--- config.mk ---
export PLATFORM = ihp-sg13g2
export DESIGN_NAME = mantissa_aligner
export DESIGN_NICKNAME = d
export VERILOG_FILES = /design/src/rtl/aligner_pkg.sv /design/src/rtl/mantissa_aligner_sticky_shift_step.sv /design/src/rtl/mantissa_aligner.sv
export SDC_FILE = /design/constraint.sdc
export NUM_CORES = 1
export LEC_CHECK = 0
export BUFFER_PORTS_ARGS = -buffer_cell sg13g2_buf_4
export CAP_MARGIN = 20
export CORE_MARGIN = 25
export CORE_UTILIZATION = 25
export CTS_BUF_LIST = sg13g2_buf_4 sg13g2_buf_8
export CTS_CLUSTER_SIZE = 6
export DETAILED_ROUTE_END_ITERATION = 10
export PLACE_DENSITY_LB_ADDON = 0.25
export SYNTH_ARGS = -nofsm -noshare
export SYNTH_HDL_FRONTEND = slang
export SYNTH_HIERARCHICAL = 1
export SYNTH_SLANG_ARGS = --single-unit
--- constraint.sdc ---
create_clock -name clk -period 2.7 [get_ports clk]
set_clock_uncertainty 0.15 [all_clocks]
set_input_delay 0.54 -clock clk [delete_from_list [all_inputs] [get_ports clk]]
set_output_delay 0.54 -clock clk [all_outputs]
set_load 0.03 [all_outputs]
--- src/rtl/aligner_pkg.sv ---
// Shared types and defaults for the mantissa aligner: FSM state encoding,
// default geometry and the width of the per-cycle shift-step counter.
package aligner_pkg;

  typedef enum logic [1:0] {
    IDLE  = 2'd0,
    SHIFT = 2'd1,
    DONE  = 2'd2
  } state_t;

  localparam int WIDTH_DEF   = 64;
  localparam int SHAMT_W_DEF = 11;
  localparam int STEP_DEF    = 8;

  // Bits needed to hold a step amount in 0..step inclusive.
  function automatic int step_cnt_w(input int step);
    return $clog2(step + 1);
  endfunction

  localparam int STEP_W = step_cnt_w(STEP_DEF);

endpackage

--- src/rtl/mantissa_aligner_sticky_shift_step.sv ---
// One bounded right-shift step: shifts data by s (0..STEP) and reports the
// OR of the bits that fall off the LSB end.
module sticky_shift_step
  import aligner_pkg::*;
#(
  parameter int W    = WIDTH_DEF,
  parameter int STEP = STEP_DEF,
  parameter int SW   = STEP_W
) (
  input  logic [W-1:0]  data,
  input  logic [SW-1:0] s,
  output logic [W-1:0]  shifted,
  output logic          dropped
);

  always_comb begin
    shifted = data >> s;
    dropped = 1'b0;
    for (int i = 0; i < STEP; i++) begin
      if (SW'(i) < s) dropped = dropped | data[i];
    end
  end

endmodule

--- src/rtl/mantissa_aligner.sv ---
// Multi-cycle right-shift aligner with sticky collection, at most STEP bits per cycle.
// Optional macro ALIGNER_GUARD_EN adds out_guard/out_round via two extra LSBs.
module mantissa_aligner
  import aligner_pkg::*;
#(
  parameter int WIDTH   = WIDTH_DEF,
  parameter int SHAMT_W = SHAMT_W_DEF,
  parameter int STEP    = STEP_DEF
) (
  input  logic               clk,
  input  logic               rst_n,
  input  logic               in_valid,
  output logic               in_ready,
  input  logic [WIDTH-1:0]   in_data,
  input  logic [SHAMT_W-1:0] in_shamt,
  output logic               out_valid,
  input  logic               out_ready,
  output logic [WIDTH-1:0]   out_data,
  output logic               out_sticky
`ifdef ALIGNER_GUARD_EN
  ,
  output logic               out_guard,
  output logic               out_round
`endif
);

  localparam int SW = step_cnt_w(STEP);
`ifdef ALIGNER_GUARD_EN
  localparam int IW = WIDTH + 2;
`else
  localparam int IW = WIDTH;
`endif
  localparam logic [SHAMT_W-1:0] WIDTH_SH = SHAMT_W'(WIDTH);
  localparam logic [SHAMT_W-1:0] STEP_SH  = SHAMT_W'(STEP);

  state_t             state, state_next;
  logic [IW-1:0]      data, wide_in, sat_data, step_data;
  logic [SHAMT_W-1:0] rem, rem_next;
  logic [SW-1:0]      step_s;
  logic               sticky, sat_sticky, step_drop;
  logic               take, short_path;

  assign in_ready   = (state == IDLE);
  assign out_valid  = (state == DONE);
  assign take       = in_valid & in_ready;
  assign short_path = (in_shamt == '0) || (in_shamt >= WIDTH_SH);

`ifdef ALIGNER_GUARD_EN
  assign wide_in = {in_data, 2'b00};
`else
  assign wide_in = in_data;
`endif

  // Saturating amounts resolve in one cycle; shifts past IW give zero data and a full-width mask.
  always_comb begin
    sat_data   = wide_in >> in_shamt;
    sat_sticky = |(wide_in & ~({IW{1'b1}} << in_shamt));
  end

  always_comb begin
    step_s   = (rem < STEP_SH) ? rem[SW-1:0] : SW'(STEP);
    rem_next = rem - SHAMT_W'(step_s);
  end

  sticky_shift_step #(
    .W    (IW),
    .STEP (STEP),
    .SW   (SW)
  ) u_step (
    .data    (data),
    .s       (step_s),
    .shifted (step_data),
    .dropped (step_drop)
  );

  always_ff @(posedge clk) begin
    if (!rst_n) state <= IDLE;
    else        state <= state_next;
  end

  always_comb begin
    state_next = state;
    case (state)
      IDLE:    if (take) state_next = short_path ? DONE : SHIFT;
      SHIFT:   if (rem_next == '0) state_next = DONE;
      DONE:    if (out_ready) state_next = IDLE;
      default: state_next = IDLE;
    endcase
  end

  always_ff @(posedge clk) begin
    if (!rst_n) begin
      data   <= '0;
      rem    <= '0;
      sticky <= 1'b0;
    end else if (take) begin
      if (in_shamt >= WIDTH_SH) begin
        data   <= sat_data;
        sticky <= sat_sticky;
        rem    <= '0;
      end else begin
        data   <= wide_in;
        sticky <= 1'b0;
        rem    <= in_shamt;
      end
    end else if (state == SHIFT) begin
      data   <= step_data;
      sticky <= sticky | step_drop;
      rem    <= rem_next;
    end
  end

  assign out_data   = data[IW-1 -: WIDTH];
  assign out_sticky = sticky;
`ifdef ALIGNER_GUARD_EN
  assign out_guard  = data[1];
  assign out_round  = data[0];
`endif

endmodule

--- ihp-sg13g2_excerpts/config.mk ---
# Some lines of ihp-sg13g2/config.mk
# A value set with ?= is a default, which the design's own settings replace.
export DONT_USE_CELLS += \
sg13g2_lgcp_1 \
sg13g2_sighold \
sg13g2_slgcp_1 \
sg13g2_dfrbp_2
export MIN_ROUTING_LAYER    ?= Metal2
export MAX_ROUTING_LAYER    ?= Metal5
--- ihp-sg13g2_excerpts/tech.lef ---
# Some lines of ihp-sg13g2/lef/sg13g2_tech.lef
LAYER Metal2
  TYPE ROUTING ;
  DIRECTION VERTICAL ;
  PITCH 0.48 ;
  WIDTH 0.20 ;
END Metal2
LAYER Metal3
  TYPE ROUTING ;
  DIRECTION HORIZONTAL ;
  PITCH 0.42 ;
  WIDTH 0.20 ;
END Metal3
LAYER Metal4
  TYPE ROUTING ;
  DIRECTION VERTICAL ;
  PITCH 0.48 ;
  WIDTH 0.20 ;
END Metal4
LAYER Metal5
  TYPE ROUTING ;
  DIRECTION HORIZONTAL ;
  PITCH 0.42 ;
  WIDTH 0.20 ;
END Metal5
# Some lines of ihp-sg13g2/lef/sg13g2_stdcell.lef
SITE CoreSite
  CLASS CORE ;
  SIZE 0.48 BY 3.78 ;
END CoreSite
--- ihp-sg13g2_excerpts/setRC.tcl ---
# Some lines of ihp-sg13g2/setRC.tcl
# kohm/um and pF/um, for estimates until the routed wires are extracted.
set_layer_rc -layer Metal2 -resistance 2.53519E-03 -capacitance 1.69121E-04
set_layer_rc -layer Metal3 -resistance 1.54329E-03 -capacitance 1.82832E-04
set_layer_rc -layer Metal4 -resistance 6.31424E-04 -capacitance 1.66454E-04
set_layer_rc -layer Metal5 -resistance 6.84051E-04 -capacitance 8.57431E-05
set_wire_rc -signal -resistance 2.07259E-03 -capacitance 1.73072E-04
set_wire_rc -clock -resistance 2.48603E-03 -capacitance 1.44812E-04
--- ihp-sg13g2_excerpts/cells.lib ---
/* Parts of the Liberty data used for synthesis and timing (excerpt, values as in the source).
   Cells: for some kinds of gate, the type with the most total area after synthesis of run 1. Some
   cells of the worst setup path after synthesis of run 1 are included. Delay tables are given for
   some arcs of that path, cut to the rows and columns near its slews and loads. Other cells,
   attributes and tables are omitted. */
/* ihp-sg13g2/lib/sg13g2_stdcell_typ_1p20V_25C.lib */
library (sg13g2_stdcell_typ_1p20V_25C) {
  delay_model : table_lookup;
  capacitive_load_unit (1,pf);
  leakage_power_unit : "1pW";
  time_unit : "1ns";
  voltage_unit : "1V";
  input_threshold_pct_fall : 50;
  input_threshold_pct_rise : 50;
  nom_temperature : 25;
  nom_voltage : 1.2;
  output_threshold_pct_fall : 50;
  output_threshold_pct_rise : 50;
  slew_lower_threshold_pct_fall : 20;
  slew_lower_threshold_pct_rise : 20;
  slew_upper_threshold_pct_fall : 80;
  slew_upper_threshold_pct_rise : 80;
  operating_conditions (sg13g2_stdcell_typ_1p20V_25C) {
    process : 1;
    temperature : 25;
    voltage : 1.2;
  }
  lu_table_template (TIMING_DELAY_7x7ds1) {
    variable_1 : input_net_transition;
    variable_2 : total_output_net_capacitance;
  }
  cell (sg13g2_a21oi_1) {
    area : 9.072;
    cell_leakage_power : 114.477;
    pin (Y) {
      direction : "output";
      function : "!((A1*A2)+B1)";
      max_capacitance : 0.3;
      timing () {
        related_pin : "A1";
        timing_sense : negative_unate;
        timing_type : combinational;
        cell_fall (TIMING_DELAY_7x7ds1) {
          index_1 ("0.0186, 0.0966");
          index_2 ("0.001, 0.0234");
          values ( \
            "0.0394872, 0.134277", \
            "0.0686326, 0.176287" \
          );
        }
      }
    }
    pin (A1) {
      direction : "input";
      capacitance : 0.00301392;
      rise_capacitance : 0.00298592;
      fall_capacitance : 0.00304192;
    }
    pin (A2) {
      direction : "input";
      capacitance : 0.00304949;
      rise_capacitance : 0.00309582;
      fall_capacitance : 0.00300316;
    }
    pin (B1) {
      direction : "input";
      capacitance : 0.00287829;
      rise_capacitance : 0.0029488;
      fall_capacitance : 0.00280779;
    }
  }
  cell (sg13g2_and2_1) {
    area : 9.072;
    pin (X) {
      direction : "output";
      function : "(A*B)";
      max_capacitance : 0.3;
      timing () {
        related_pin : "B";
        timing_sense : positive_unate;
        timing_type : combinational;
        cell_rise (TIMING_DELAY_7x7ds1) {
          index_1 ("0.0966, 0.174, 0.3294");
          index_2 ("0.001, 0.0234, 0.039");
          values ( \
            "0.101782, 0.171414, 0.21506", \
            "0.12286, 0.19369, 0.237393", \
            "0.153264, 0.226618, 0.270243" \
          );
        }
      }
    }
    pin (A) {
      direction : "input";
      capacitance : 0.00254256;
      rise_capacitance : 0.00254437;
      fall_capacitance : 0.00254074;
    }
    pin (B) {
      direction : "input";
      capacitance : 0.00253612;
      rise_capacitance : 0.0025895;
      fall_capacitance : 0.00248274;
    }
  }
  cell (sg13g2_buf_8) {
    area : 23.5872;
    pin (X) {
      direction : "output";
      function : "A";
      max_capacitance : 2.4;
      timing () {
        related_pin : "A";
        timing_sense : positive_unate;
        timing_type : combinational;
        cell_rise (TIMING_DELAY_7x7ds1) {
          index_1 ("0.0186, 0.0966");
          index_2 ("0.001, 0.1872");
          values ( \
            "0.0558704, 0.128711", \
            "0.0936785, 0.167695" \
          );
        }
      }
    }
    pin (A) {
      direction : "input";
      capacitance : 0.00856578;
      rise_capacitance : 0.00870885;
      fall_capacitance : 0.00842272;
    }
  }
  cell (sg13g2_dfrbpq_1) {
    area : 48.9888;
    cell_leakage_power : 510.516;
    pin (Q) {
      direction : "output";
      function : "IQ";
      max_capacitance : 0.3;
    }
    pin (CLK) {
      direction : "input";
      capacitance : 0.00276968;
      rise_capacitance : 0.00296935;
      fall_capacitance : 0.00253673;
    }
    pin (D) {
      direction : "input";
      capacitance : 0.00141962;
      rise_capacitance : 0.00140953;
      fall_capacitance : 0.00142972;
    }
    pin (RESET_B) {
      direction : "input";
      capacitance : 0.00508666;
      rise_capacitance : 0.00509659;
      fall_capacitance : 0.00507838;
    }
    ff (IQ,IQN) {
      clear : "RESET_B'";
      clocked_on : "CLK";
      next_state : "D";
    }
  }
  cell (sg13g2_mux2_1) {
    area : 18.144;
    cell_leakage_power : 246.339;
    pin (X) {
      direction : "output";
      function : "(!S*A0)+(S*A1)";
      max_capacitance : 0.3;
    }
    pin (A0) {
      direction : "input";
      capacitance : 0.00278055;
      rise_capacitance : 0.00282301;
      fall_capacitance : 0.00273808;
    }
    pin (A1) {
      direction : "input";
      capacitance : 0.00288461;
      rise_capacitance : 0.0029269;
      fall_capacitance : 0.00284232;
    }
    pin (S) {
      direction : "input";
      capacitance : 0.00505031;
      rise_capacitance : 0.00509659;
      fall_capacitance : 0.00500403;
    }
  }
  cell (sg13g2_nand2_1) {
    area : 7.2576;
    cell_leakage_power : 81.2456;
    pin (Y) {
      direction : "output";
      function : "!(A*B)";
      max_capacitance : 0.3;
    }
    pin (A) {
      direction : "input";
      capacitance : 0.00288593;
      rise_capacitance : 0.00292764;
      fall_capacitance : 0.00284422;
    }
    pin (B) {
      direction : "input";
      capacitance : 0.00297812;
      rise_capacitance : 0.00309603;
      fall_capacitance : 0.0028602;
    }
  }
  cell (sg13g2_nand2b_1) {
    area : 9.072;
    pin (Y) {
      direction : "output";
      function : "!(!A_N*B)";
      max_capacitance : 0.3;
      timing () {
        related_pin : "B";
        timing_sense : negative_unate;
        timing_type : combinational;
        cell_fall (TIMING_DELAY_7x7ds1) {
          index_1 ("0.0186, 0.0966");
          index_2 ("0.001, 0.0234");
          values ( \
            "0.0378554, 0.132506", \
            "0.0611691, 0.167966" \
          );
        }
      }
    }
    pin (A_N) {
      direction : "input";
      capacitance : 0.00224218;
      rise_capacitance : 0.0022721;
      fall_capacitance : 0.00221226;
    }
    pin (B) {
      direction : "input";
      capacitance : 0.00302537;
      rise_capacitance : 0.00314371;
      fall_capacitance : 0.00290704;
    }
  }
  cell (sg13g2_nor4_1) {
    area : 10.8864;
    pin (Y) {
      direction : "output";
      function : "!(A+B+C+D)";
      max_capacitance : 0.3;
      timing () {
        related_pin : "B";
        timing_sense : negative_unate;
        timing_type : combinational;
        cell_rise (TIMING_DELAY_7x7ds1) {
          index_1 ("0.0186, 0.0966");
          index_2 ("0.001, 0.0234");
          values ( \
            "0.110973, 0.377816", \
            "0.136035, 0.404107" \
          );
        }
      }
    }
    pin (A) {
      direction : "input";
      capacitance : 0.00298675;
      rise_capacitance : 0.0029524;
      fall_capacitance : 0.00302109;
    }
    pin (B) {
      direction : "input";
      capacitance : 0.003003;
      rise_capacitance : 0.00299387;
      fall_capacitance : 0.00301212;
    }
    pin (C) {
      direction : "input";
      capacitance : 0.00297233;
      rise_capacitance : 0.00298617;
      fall_capacitance : 0.00295848;
    }
    pin (D) {
      direction : "input";
      capacitance : 0.00283259;
      rise_capacitance : 0.00292446;
      fall_capacitance : 0.00274073;
    }
  }
  cell (sg13g2_o21ai_1) {
    area : 9.072;
    pin (Y) {
      direction : "output";
      function : "!((A1+A2)*B1)";
      max_capacitance : 0.3;
      timing () {
        related_pin : "A2";
        timing_sense : negative_unate;
        timing_type : combinational;
        cell_fall (TIMING_DELAY_7x7ds1) {
          index_1 ("0.0186, 0.0966");
          index_2 ("0.001, 0.0234, 0.039");
          values ( \
            "0.0393224, 0.133673, 0.19786", \
            "0.0625656, 0.168741, 0.233757" \
          );
        }
      }
    }
    pin (A1) {
      direction : "input";
      capacitance : 0.00337155;
      rise_capacitance : 0.00346418;
      fall_capacitance : 0.00327892;
    }
    pin (A2) {
      direction : "input";
      capacitance : 0.0033406;
      rise_capacitance : 0.00352754;
      fall_capacitance : 0.00315366;
    }
    pin (B1) {
      direction : "input";
      capacitance : 0.00320963;
      rise_capacitance : 0.00329962;
      fall_capacitance : 0.00311964;
    }
  }
}
## The excerpt's cells in the synthesized netlist of run 1

Cells by type:

| library cell | count | area of all instances (um^2) |
|---|---|---|
| dfrbpq_1 | 78 | 3821.1 |
| mux2_1 | 171 | 3102.6 |
| a21oi_1 | 101 | 916.3 |
| nand2_1 | 102 | 740.3 |
| o21ai_1 | 46 | 417.3 |
| buf_8 | 11 | 259.5 |
| nor4_1 | 12 | 130.6 |
| and2_1 | 10 | 90.7 |
| nand2b_1 | 9 | 81.6 |
| other types (27) | 407 | 5347.8 |
| total | 947 | 14907.8 |

## Cell delays on the worst setup path before layout of run 1

OpenSTA, ideal clock, no wires.

| start of the path | value |
|---|---|
| path kind | reg-to-reg |
| launch clock arrival | 0.0000 ns |

Arc by arc:

| library cell | timing arc | edges | input transition (ns) | load capacitance (pF) | cell delay (ns) |
|---|---|---|---|---|---|
| dfrbpq_1 | CLK->Q | rise->fall | 0.0000 | 0.0142 | 0.1776 |
| nor4_1 | B->Y | fall->rise | 0.0523 | 0.0116 | 0.2488 |
| and2_1 | B->X | rise->rise | 0.2535 | 0.0023 | 0.1426 |
| buf_1 | A->X | rise->rise | 0.0301 | 0.0232 | 0.1196 |
| and2_1 | B->X | rise->rise | 0.1028 | 0.0087 | 0.1274 |
| buf_8 | A->X | rise->rise | 0.0500 | 0.0759 | 0.1006 |
| buf_4 | A->X | rise->rise | 0.0516 | 0.0794 | 0.1529 |
| nand2b_1 | B->Y | rise->fall | 0.0939 | 0.0028 | 0.0689 |
| a21oi_1 | B1->Y | fall->rise | 0.0391 | 0.0035 | 0.0667 |
| o21ai_1 | A2->Y | rise->fall | 0.0595 | 0.0028 | 0.0594 |
| a21o_1 | A2->X | fall->fall | 0.0477 | 0.0022 | 0.1158 |
| nor2b_1 | B_N->Y | fall->fall | 0.0257 | 0.0032 | 0.0672 |
| o21ai_1 | A2->Y | fall->rise | 0.0244 | 0.0030 | 0.0747 |
| a21oi_1 | A1->Y | rise->fall | 0.0746 | 0.0054 | 0.0810 |
| or4_1 | A->X | fall->fall | 0.0606 | 0.0024 | 0.2059 |
| or4_1 | C->X | fall->fall | 0.0402 | 0.0054 | 0.1902 |
| nor4_2 | D->Y | fall->rise | 0.0496 | 0.0030 | 0.0840 |
| a21oi_1 | A1->Y | rise->fall | 0.0931 | 0.0014 | 0.0694 |

| end of the path | value |
|---|---|
| arrival | 2.1527 ns |
| data required time | 2.4239 ns |
| path slack | 0.2712 ns |

==> results of run 1 <==
-- metrics by stage --
step           hold slack [ps]  worst slack, ps  instances  utilization
2_1_floorplan              123              271       1024            -
3_3_place_gp               146              263       1200        0.298
3_5_place_dp               150              227       1200        0.298
4_1_cts                    161              209       1219        0.305
5_1_grt                    189             2.91       1219        0.305
6_report                   169              264       1219        0.305
-- area by class of cell --
| cell class | instances | area [um^2] |
|---|---|---|
| clock buffer | 17 | 401 |
| clock inverter | 2 | 10.9 |
| fill | 4000 | 40900 |
| inverter | 28 | 158 |
| multi-input combinational | 747 | 9920 |
| sequential | 78 | 3820 |
| tie | 78 | 566 |
| timing repair buffer | 269 | 3090 |
-- worst max-delay path by stage --
| stage | from | to | slack (ps) | cells past startpoint |
|---|---|---|---|---|
| 3_5_place_dp | rem[8] | out_data[8] | 230 | 12 |
| 2_1_floorplan | rem[8] | out_sticky | 270 | 17 |
| 6_report | rem[3] | out_data[9] | 260 | 11 |
| 3_3_place_gp | rem[8] | out_data[8] | 260 | 12 |
| 4_1_cts | rem[8] | out_data[8] | 210 | 12 |
| 5_1_grt | rem[3] | out_sticky | 3 | 15 |
-- placed cells by master, fill, tap and decap left out, drive strengths merged, types with 8 or more instances in the layout --
cell type and n:
buf 286, mux2 171, nand2 102, a21oi 101, nand3 80, dfrbpq 78
tiehi 78, mux4 54, nor2 51, o21ai 46, inv 30, a22oi 29
nor2b 15, nor4 15, nor3 12, and2 10, or2 10, nand2b 9
nand4 9, a221oi 8
-- cells by family after synthesis --
group	after synthesis
simple gates	330
mux	225
compound gates	191
buf+inv	121
flops	78
xor+xnor	1
other cells	1
-- timing repair --
action,4_1_cts,5_1_grt
gates resized for setup,0,1
setup buffers,0,0
hold buffers,0,0
endpoints found under the setup margin,0,1
-- per-layer routing --
metal   share of wire  wire [um]  track usage
Metal5        0.00042         21            0
Metal4          0.054       2730      0.00371
Metal3           0.42      21300        0.114
Metal2           0.52      26200        0.193
-- sequential cells by signal, indices dropped and copies added, names as in the netlist --
signal	count
out_data	64
out_sticky	1
rem	11
state	2
-- worst max-delay path, stage by stage (launching register included) --
cell and delay [ps]:
dfrbpq_1 240, nor4_1 230, and2_1 240, and2_1 140
buf_2 160, buf_1 320, mux4_1 320, mux2_1 150
mux2_1 130, mux2_1 120, nand2_1 40, a21oi_1 60
-- power by group through the flow --
| stage | clock network [mW] | logic, mW | registers (mW) |
|---|---|---|---|
| 2_1_floorplan | 0 | 0.152 | 1.60 |
| 5_1_grt | 0.880 | 0.348 | 1.58 |
| 3_5_place_dp | 0 | 0.319 | 1.60 |
| 3_3_place_gp | 0 | 0.320 | 1.60 |
| 6_report | 0.813 | 0.322 | 1.58 |
| 4_1_cts | 0.829 | 0.320 | 1.58 |
==> results.txt, run 1 <==
synthesis-stage register bit count = 78
ANT cells = 0
Most used DFF post-synth = dfrbpq_1
Sw Share = 0.203
Gate power share = 0.118
fin crit period = 2440 ps
first-pass GRT wire length = 70600 um
die footprint = 0.0866 mm^2
sequential power share = 0.582
switching power total = 0.552 mW
Worst-path clk slew = 30 ps
# rows = 64
Commonest cells post-synth = mux2_1, nand2_1, a21oi_1
Fmax = 411 MHz
run status = finished with violations
post-DP HPWL = 42800 um
Clock Latency Late Sink = 240 ps
worst flop-to-flop path endpoint = out_data[9]
initial DRC count = 659
element type at the critical path end = flip-flop
Final period util = 0.902
Clock Power Share = 0.300
initial core utilization = 0.253
Num CTS Buffers = 17
largest net degree at the start of global routing = 17
cell type with the highest aggregate area in the netlist = dfrbpq_1
LEAKAGE = 2630 nW
count leader, synth = mux2_1
Final setup viols = 0
reg2reg start = rem[3]
Critical Path Start Type = flip-flop
CTS root buf = buf_8
placed cell area = 0.0175 mm^2
drt wl/cell = 41.2 um
multiplexer area fraction after synthesis = 0.346
Worst Path Required = 2660 ps
H-tree levels = 4
cells on worst reg2reg path = 11
RSZ-0062 raised after global routing = false
CTS Sinks = 78
hold endpoint = rem[10]
io pins = 146
setup_tns = 0 ps
Hold Path Origin = rem[10]
XOR/XNOR Fraction of Synth Area = 0.000974
All-Layer GR Usage = 0.0757
post-route cell area = 0.0180 mm^2
Residual DRC = 0
Synth top area share = 0.256
CTS max path bufs = 2
Buffers on Ports = 145
Die Span Y = 294 um
Yosys cell types = 36
failing checks = fanout limit
Crit Path Max Fanout = 8
share of layout cells above drive strength 1 = 0.159
Antenna Nets Post-Route = 0
internal power = 2.16 mW
overall power = 2.71 mW
Peak VDD IR = 2480 uV
vias in the first global route = 8423
DIE WIDTH = 294 um
final slew viol count = 0
DR vias/cell = 6.93
compound-gate portion of the synthesized area = 0.124
Total Wirelength = 50300 um
grt ovf = 0
Seq/Total Area, Yosys = 0.256
Worst Path Arrival = 2400 ps
final-report hold violation count = 0
R2R setup slack = 260 ps
largest family of logic cells by synthesized area = multiplexers
CTS tree = done
Relative slew margins = 0.846
dominant cells by area after synthesis = dfrbpq_1, mux2_1, mux4_1
Hold Path Class = reg -> reg
hold path depth = 1
synthesized area = 0.0149 mm^2
DR pass1 iterations = 5
nets = 1298
total of max-cap violations = 0
Power Density = 151 mW/mm^2
Mean Syn Cell Area = 15.7 um^2
vias post-DR = 8452
n_taps = 0
Synth warnings = 4
gpl congestion = 0.522
area of the core = 0.0589 mm^2
WS Path Type = reg -> reg
max-fanout violation count = 1
Worst Tran Pin Value = 387 ps
post-synthesis simple-gate area fraction = 0.194
Synth Instances = 947
initial antenna violation count = 0
P&R area growth vs syn = 20.5%
Power figures use the tool's default switching activity.
==> run 2: changes to the inputs <==
- SYNTH_HIERARCHICAL: 1 -> default
- clock period: 2.7 -> 3.2 ns (I/O delays scaled with it)
==> results.txt, run 2 <==
WS Path Type = reg -> reg
R2R setup slack = 750 ps (+480 ps)
CTS Hold Bufs = 0 (unchanged)
final-report hold violation count = 0 (unchanged)
vias in the first global route = 8313 (-1.3%)
total of max-cap violations = 0 (unchanged)
hold endpoint = rem[10]
Hold Path Origin = rem[10]
number of placed instances, taps included = 1148 (-4.3%)
synthesis-stage register bit count = 78 (unchanged)
setup_tns = 0 ps (unchanged)
Residual DRC = 0 (unchanged)
pre-CTS WS = 642 ps (+415 ps)
Buffers on Ports = 145 (unchanged)
nets = 1246 (-4.0%)
P&R area growth vs syn = 22.6%
io pins = 146 (unchanged)
hold path depth = 1 (unchanged)
Layout Utilization = 0.312 (+0.00708)
Mean Syn Cell Area = 14.6 um^2 (-7.1%)
switching power total = 1.52 mW (+180%)
internal power = 2.67 mW (+24%)
ANT cells = 0 (unchanged)
CTS root buf = buf_8
Final setup viols = 0 (unchanged)
placed cell area = 0.0158 mm^2 (-9.7%)
Yosys cell types = 35 (-2.8%)
cell type with the highest aggregate area in the netlist = dfrbpq_1
run status = finished with violations
Worst-path clk slew = 30 ps (about the same)
initial DRC count = 509 (-23%)
post-route cell area = 0.0163 mm^2 (-9.6%)
Worst Path Arrival = 2410 ps (about the same)
Critical Path Start Type = flip-flop
Synth warnings = 1 (-3)
Seq/Total Area, Yosys = 0.288 (+0.0320)
crit path cell chain = nor4_2 -> nand3_1 -> buf_1 -> buf_1 -> buf_1 -> mux2_1 -> mux2_1 -> a221oi_1 -> a21oi_1
n_taps = 0 (unchanged)
Commonest cells post-synth = o21ai_1, mux2_1, a21oi_1
reg2reg start = rem[4]
overall power = 4.19 mW (+54%)
Fmax = 408 MHz (-0.68%)
LEAKAGE = 2310 nW (-12%)
DR pass1 iterations = 5 (unchanged)
Gate power share = 0.411 (+0.293)
fin worst setup slack = 747 ps (+483 ps)
wire length on Metal2 = 21500 um (-18%)
count leader, synth = o21ai_1
Worst Tran Pin Value = 456 ps (+68.7 ps)
Filler cells = 3552 (-11%)
final slew viol count = 0 (unchanged)
Sw Share = 0.362 (+0.159)
most frequent cells in the layout = buf_4, o21ai_1, mux2_1, buf_1, a21oi_1
CTS Sinks = 78 (unchanged)
Die Span Y = 280 um (-4.7%)
Hold Path Class = reg -> reg
Synth Instances = 906 (-4.3%)
dominant cells by area after synthesis = dfrbpq_1, mux2_1, o21ai_1
All-Layer GR Usage = 0.0783 (+0.00260)
Metal4 wire len = 2060 um (-25%)
Synth top area share = 0.288 (+0.0320)
failing checks = fanout limit
synthesized area = 0.0133 mm^2 (-11%)
Crit Path Max Fanout = 8 (unchanged)
Clock Power Share = 0.164 (-0.136)
worst flop-to-flop path endpoint = out_data[23]
postcts setup bufs = 0 (unchanged)
crit-path max cell delay = 340 ps (+20 ps)
DR vias/cell = 7.00 (+0.92%)
initial core utilization = 0.255 (+0.00147)
area of the core = 0.0520 mm^2 (-12%)
# rows = 60 (-6.3%)
hold slack final = 175 ps (+6.16 ps)
max-fanout violation count = 1 (unchanged)
CTS tree = done
Metal3 wire length = 23500 um (+10%)
Antenna Nets Post-Route = 0 (unchanged)
gpl congestion = 0.536 (+2.7%)
CTS max path bufs = 2 (unchanged)
Top Layer Used = Metal5
DIE WIDTH = 280 um (-4.7%)
Slowest cell on crit path = nor4_2
vias post-DR = 8166 (-3.4%)
sequential power share = 0.425 (-0.157)
Num CTS Buffers = 17 (unchanged)
Peak VDD IR = 3640 uV (+47%)
grt ovf = 0 (unchanged)
die footprint = 0.0785 mm^2 (-9.3%)
largest net degree at the start of global routing = 17 (unchanged)
delay-heaviest family, CP = buffers and inverters
Clock Latency Late Sink = 240 ps (about the same)
share of layout cells above drive strength 1 = 0.159 (-0.000621)
worst path bufs/invs = 3 (+1)
max reg flops = 64 (unchanged)
first-pass GRT wire length = 67100 um (-5.0%)
H-tree levels = 4 (unchanged)
Power Density = 258 mW/mm^2 (+71%)
Relative slew margins = 0.818 (-0.0274)
element type at the critical path end = flip-flop
Total Wirelength = 47200 um (-6.2%)
Non-Filler Instances = 1167 (-4.3%)
Most used DFF post-synth = dfrbpq_1
Final period util = 0.766 (-0.136)
Worst Path Required = 3160 ps (+500 ps)
CTS resizes = 0 (unchanged)
fin crit period = 2450 ps (+16.7 ps)
cells on worst reg2reg path = 9 (-2)
RSZ-0062 raised after global routing = false
initial antenna violation count = 0 (unchanged)
commonest non-fill, non-tap cell in the layout = buf_4
drt wl/cell = 40.4 um (-2.0%)
post-DP HPWL = 39400 um (-7.9%)
most frequent CP cell = buf_1
run 2: changes by cell type after synthesis, moves of 14 or more:
cell      delta
a21oi_1     -19
nand2_1     -47
nor3_1      +14
mux2_1      -50
buf_1       +17
o21ai_1     +95
nand3_1     -67
a221oi_1    +56
mux4_1      -42
run 2: final cells by class:
type / count / area [um^2] / area share
Clock buffer: 17 / 401 / 0.0247
Multi-Input combinational cell: 710 / 8370 / 0.515
Sequential cell: 78 / 3820 / 0.235
Inverter: 19 / 103 / 0.00636
Timing Repair Buffer: 263 / 2980 / 0.183
Tie cell: 78 / 566 / 0.0348
Clock inverter: 2 / 10.9 / 0.000670
run 2: how the worst max path moves through the flow:
stage,start,endpoint,slack [ps],cells after the start
global placement,in_shamt[9],out_sticky,640,9
global route,rem[4],out_data[23],540,9
detailed placement,in_shamt[9],out_sticky,640,9
CTS,rem[4],out_data[23],750,9
floorplan,in_shamt[5],out_sticky,1110,11
finish,rem[4],out_data[23],750,9
run 2: per-layer routing:
| metal | up-vias | track usage |
|---|---|---|
| Metal1 | 3916 | - |
| Metal2 | 3913 | 0.173 |
| Metal3 | 328 | 0.142 |
| Metal4 | 9 | 0.00121 |
| Metal5 | - | 0 |
run 2: cells by family after synthesis:
| family | Yosys count | share of synthesized area |
|---|---|---|
| muxes | 139 | 0.209 |
| and+or+nand+nor | 246 | 0.167 |
| other | 1 | 0.000548 |
| AOI/OAI and AO/OA | 324 | 0.254 |
| xor gates and xnor gates | 1 | 0.00110 |
| buffers and inverters | 117 | 0.0797 |
| DFF | 78 | 0.288 |
run 2: power groups by stage:
stage          clock network [mW]  registers [mW]  logic [mW]
5_1_grt                     0.739            1.81        1.87
3_3_place_gp                    0            1.79        1.71
4_1_cts                     0.696            1.78        1.71
6_report                    0.687            1.78        1.72
2_1_floorplan                   0            1.88       0.901
3_5_place_dp                    0            1.79        1.70
run 2: worst register-to-register path, delay by kind of cell (launching register included):
family                 cells  stage delay [ps]
AOI/OAI and AO/OA          2              300
buffers and inverters      3              710
DFF                        1              240
muxes                      2              390
and+or+nand+nor            2              550
==> run 3: changes to the inputs <==
- clock period: 3.2 -> 2.2 ns (I/O delays scaled with it)
==> results.txt, run 3 (synthesized netlist as in run 2, its figures left out) <==
CTS tree = done
Antenna Nets Post-Route = 0 (unchanged)
CTS Hold Bufs = 0 (unchanged)
RSZ-0062 raised after global routing = false
gpl congestion = 0.553 (+3.2%)
Worst Path Required = 2130 ps (-1030 ps)
Clock Power Share = 0.163 (about the same)
Die Span Y = 280 um (unchanged)
internal power = 3.94 mW (+47%)
Clock Latency Late Sink = 240 ps (about the same)
run status = finished with violations
H-tree levels = 4 (unchanged)
Relative slew margins = 0.857 (+0.0384)
most frequent cells in the layout = buf_4, o21ai_1, mux2_1, buf_1, a21oi_1
placed cell area = 0.0162 mm^2 (+2.2%)
Final period util = 0.942 (+0.175)
pre-CTS WS = 67.1 ps (-575 ps)
Worst-path clk slew = 30 ps (about the same)
Buffers on Ports = 145 (unchanged)
CTS Sinks = 78 (unchanged)
fin worst setup slack = 128 ps (-619 ps)
Worst Tran Pin Value = 360 ps (-96.2 ps)
Non-Filler Instances = 1196 (+2.5%)
initial core utilization = 0.255 (unchanged)
largest net degree at the start of global routing = 17 (unchanged)
Sw Share = 0.359 (-0.00372)
Num CTS Buffers = 17 (unchanged)
vias post-DR = 8075 (-1.1%)
CTS max path bufs = 2 (unchanged)
Total Wirelength = 46800 um (-0.74%)
commonest non-fill, non-tap cell in the layout = buf_4
Worst Path Arrival = 2000 ps (-410 ps)
All-Layer GR Usage = 0.0780 (-0.000342)
Gate power share = 0.419 (+0.008)
initial DRC count = 536 (+5.3%)
failing checks = fanout limit
post-route cell area = 0.0166 mm^2 (+2.3%)
first-pass GRT wire length = 66900 um (-0.26%)
grt ovf = 0 (unchanged)
max-fanout violation count = 1 (unchanged)
fin crit period = 2070 ps (-381 ps)
sequential power share = 0.418 (-0.007)
P&R area growth vs syn = 25.4%
element type at the critical path end = flip-flop
overall power = 6.14 mW (+47%)
Residual DRC = 0 (unchanged)
DR pass1 iterations = 4 (-1)
CTS root buf = buf_8
ANT cells = 0 (unchanged)
io pins = 146 (unchanged)
final slew viol count = 0 (unchanged)
nets = 1275 (+2.3%)
final-report hold violation count = 0 (unchanged)
max reg flops = 64 (unchanged)
die footprint = 0.0785 mm^2 (unchanged)
n_taps = 0 (unchanged)
total of max-cap violations = 0 (unchanged)
Fmax = 483 MHz (+18%)
DIE WIDTH = 280 um (unchanged)
vias in the first global route = 8310 (-0.036%)
initial antenna violation count = 0 (unchanged)
setup_tns = 0 ps (unchanged)
share of layout cells above drive strength 1 = 0.176 (+0.0179)
Crit Path Max Fanout = 7 (-1)
LEAKAGE = 2290 nW (-0.66%)
Hold Path Class = reg -> reg
Peak VDD IR = 5640 uV (+55%)
switching power total = 2.20 mW (+45%)
# rows = 60 (unchanged)
area of the core = 0.0520 mm^2 (unchanged)
post-DP HPWL = 39600 um (+0.43%)
WS Path Type = reg -> reg
Final setup viols = 0 (unchanged)
DR vias/cell = 6.75 (-3.5%)
Power Density = 369 mW/mm^2 (+43%)
Critical Path Start Type = flip-flop
drt wl/cell = 39.2 um (-3.1%)
number of placed instances, taps included = 1175 (+2.4%)
## run 3: changes by cell type in the layout (fill, tap and decap cells not counted)
| cell | delta |
|---|---|
| buf_2 | +15 |
| buf_4 | +5 |
| buf_1 | +3 |
| buf_8 | +6 |
## run 3: cell type report
type	count	area [um^2]
inverters	19	103
clock buffers	17	401
clock inverters	2	10.9
flip-flops and latches	78	3820
multi-input cells	710	8370
fillers	3527	35400
tie cells	78	566
repair buffers	292	3350
## run 3: layer usage
metal,wire (um),track usage,up-vias
Metal1,-,-,3982
Metal2,21300,0.171,3793
Metal3,23400,0.142,292
Metal4,2000,0.00215,8
Metal5,126,0,-
## run 3: timing repair
item | 4_1_cts | 5_1_grt
resized for setup | 0 | 1
hold endpoints to repair | 0 | 0
setup endpoints to repair | 0 | 8
setup buffers | 0 | 2
## run 3: final timing paths
check,endpoint,slack [ps],start,depth (start not counted)
setup / recovery,out_data[1],130,rem[9],8
hold / removal,rem[10],170,rem[10],1
setup reg to reg,out_data[1],130,rem[9],8
hold reg to reg,rem[10],170,rem[10],1
## run 3: power by group through the flow
stage          Combinational [mW]  Clock [mW]  Sequential (mW)
2_1_floorplan                1.31           0             2.73
6_report                     2.57       0.999             2.57
3_5_place_dp                 2.55           0             2.59
3_3_place_gp                 2.56           0             2.59
5_1_grt                      2.79        1.08             2.61
4_1_cts                      2.57        1.02             2.57
## run 3: metrics by stage
step	utilization	hold WS [ps]
final	0.319	169
after global placement	0.311	158
after global routing	0.319	177
after floorplan	-	134
after CTS	0.319	166
after detailed placement	0.311	153
## run 3: critical path: stages (launching register included)
cell and delay [ps]:
dfrbpq_1 210, nor4_2 250, nand3_1 200, buf_1 240, buf_1 220, mux4_1 270, o21ai_1 80, or2_1 120
a221oi_1 170
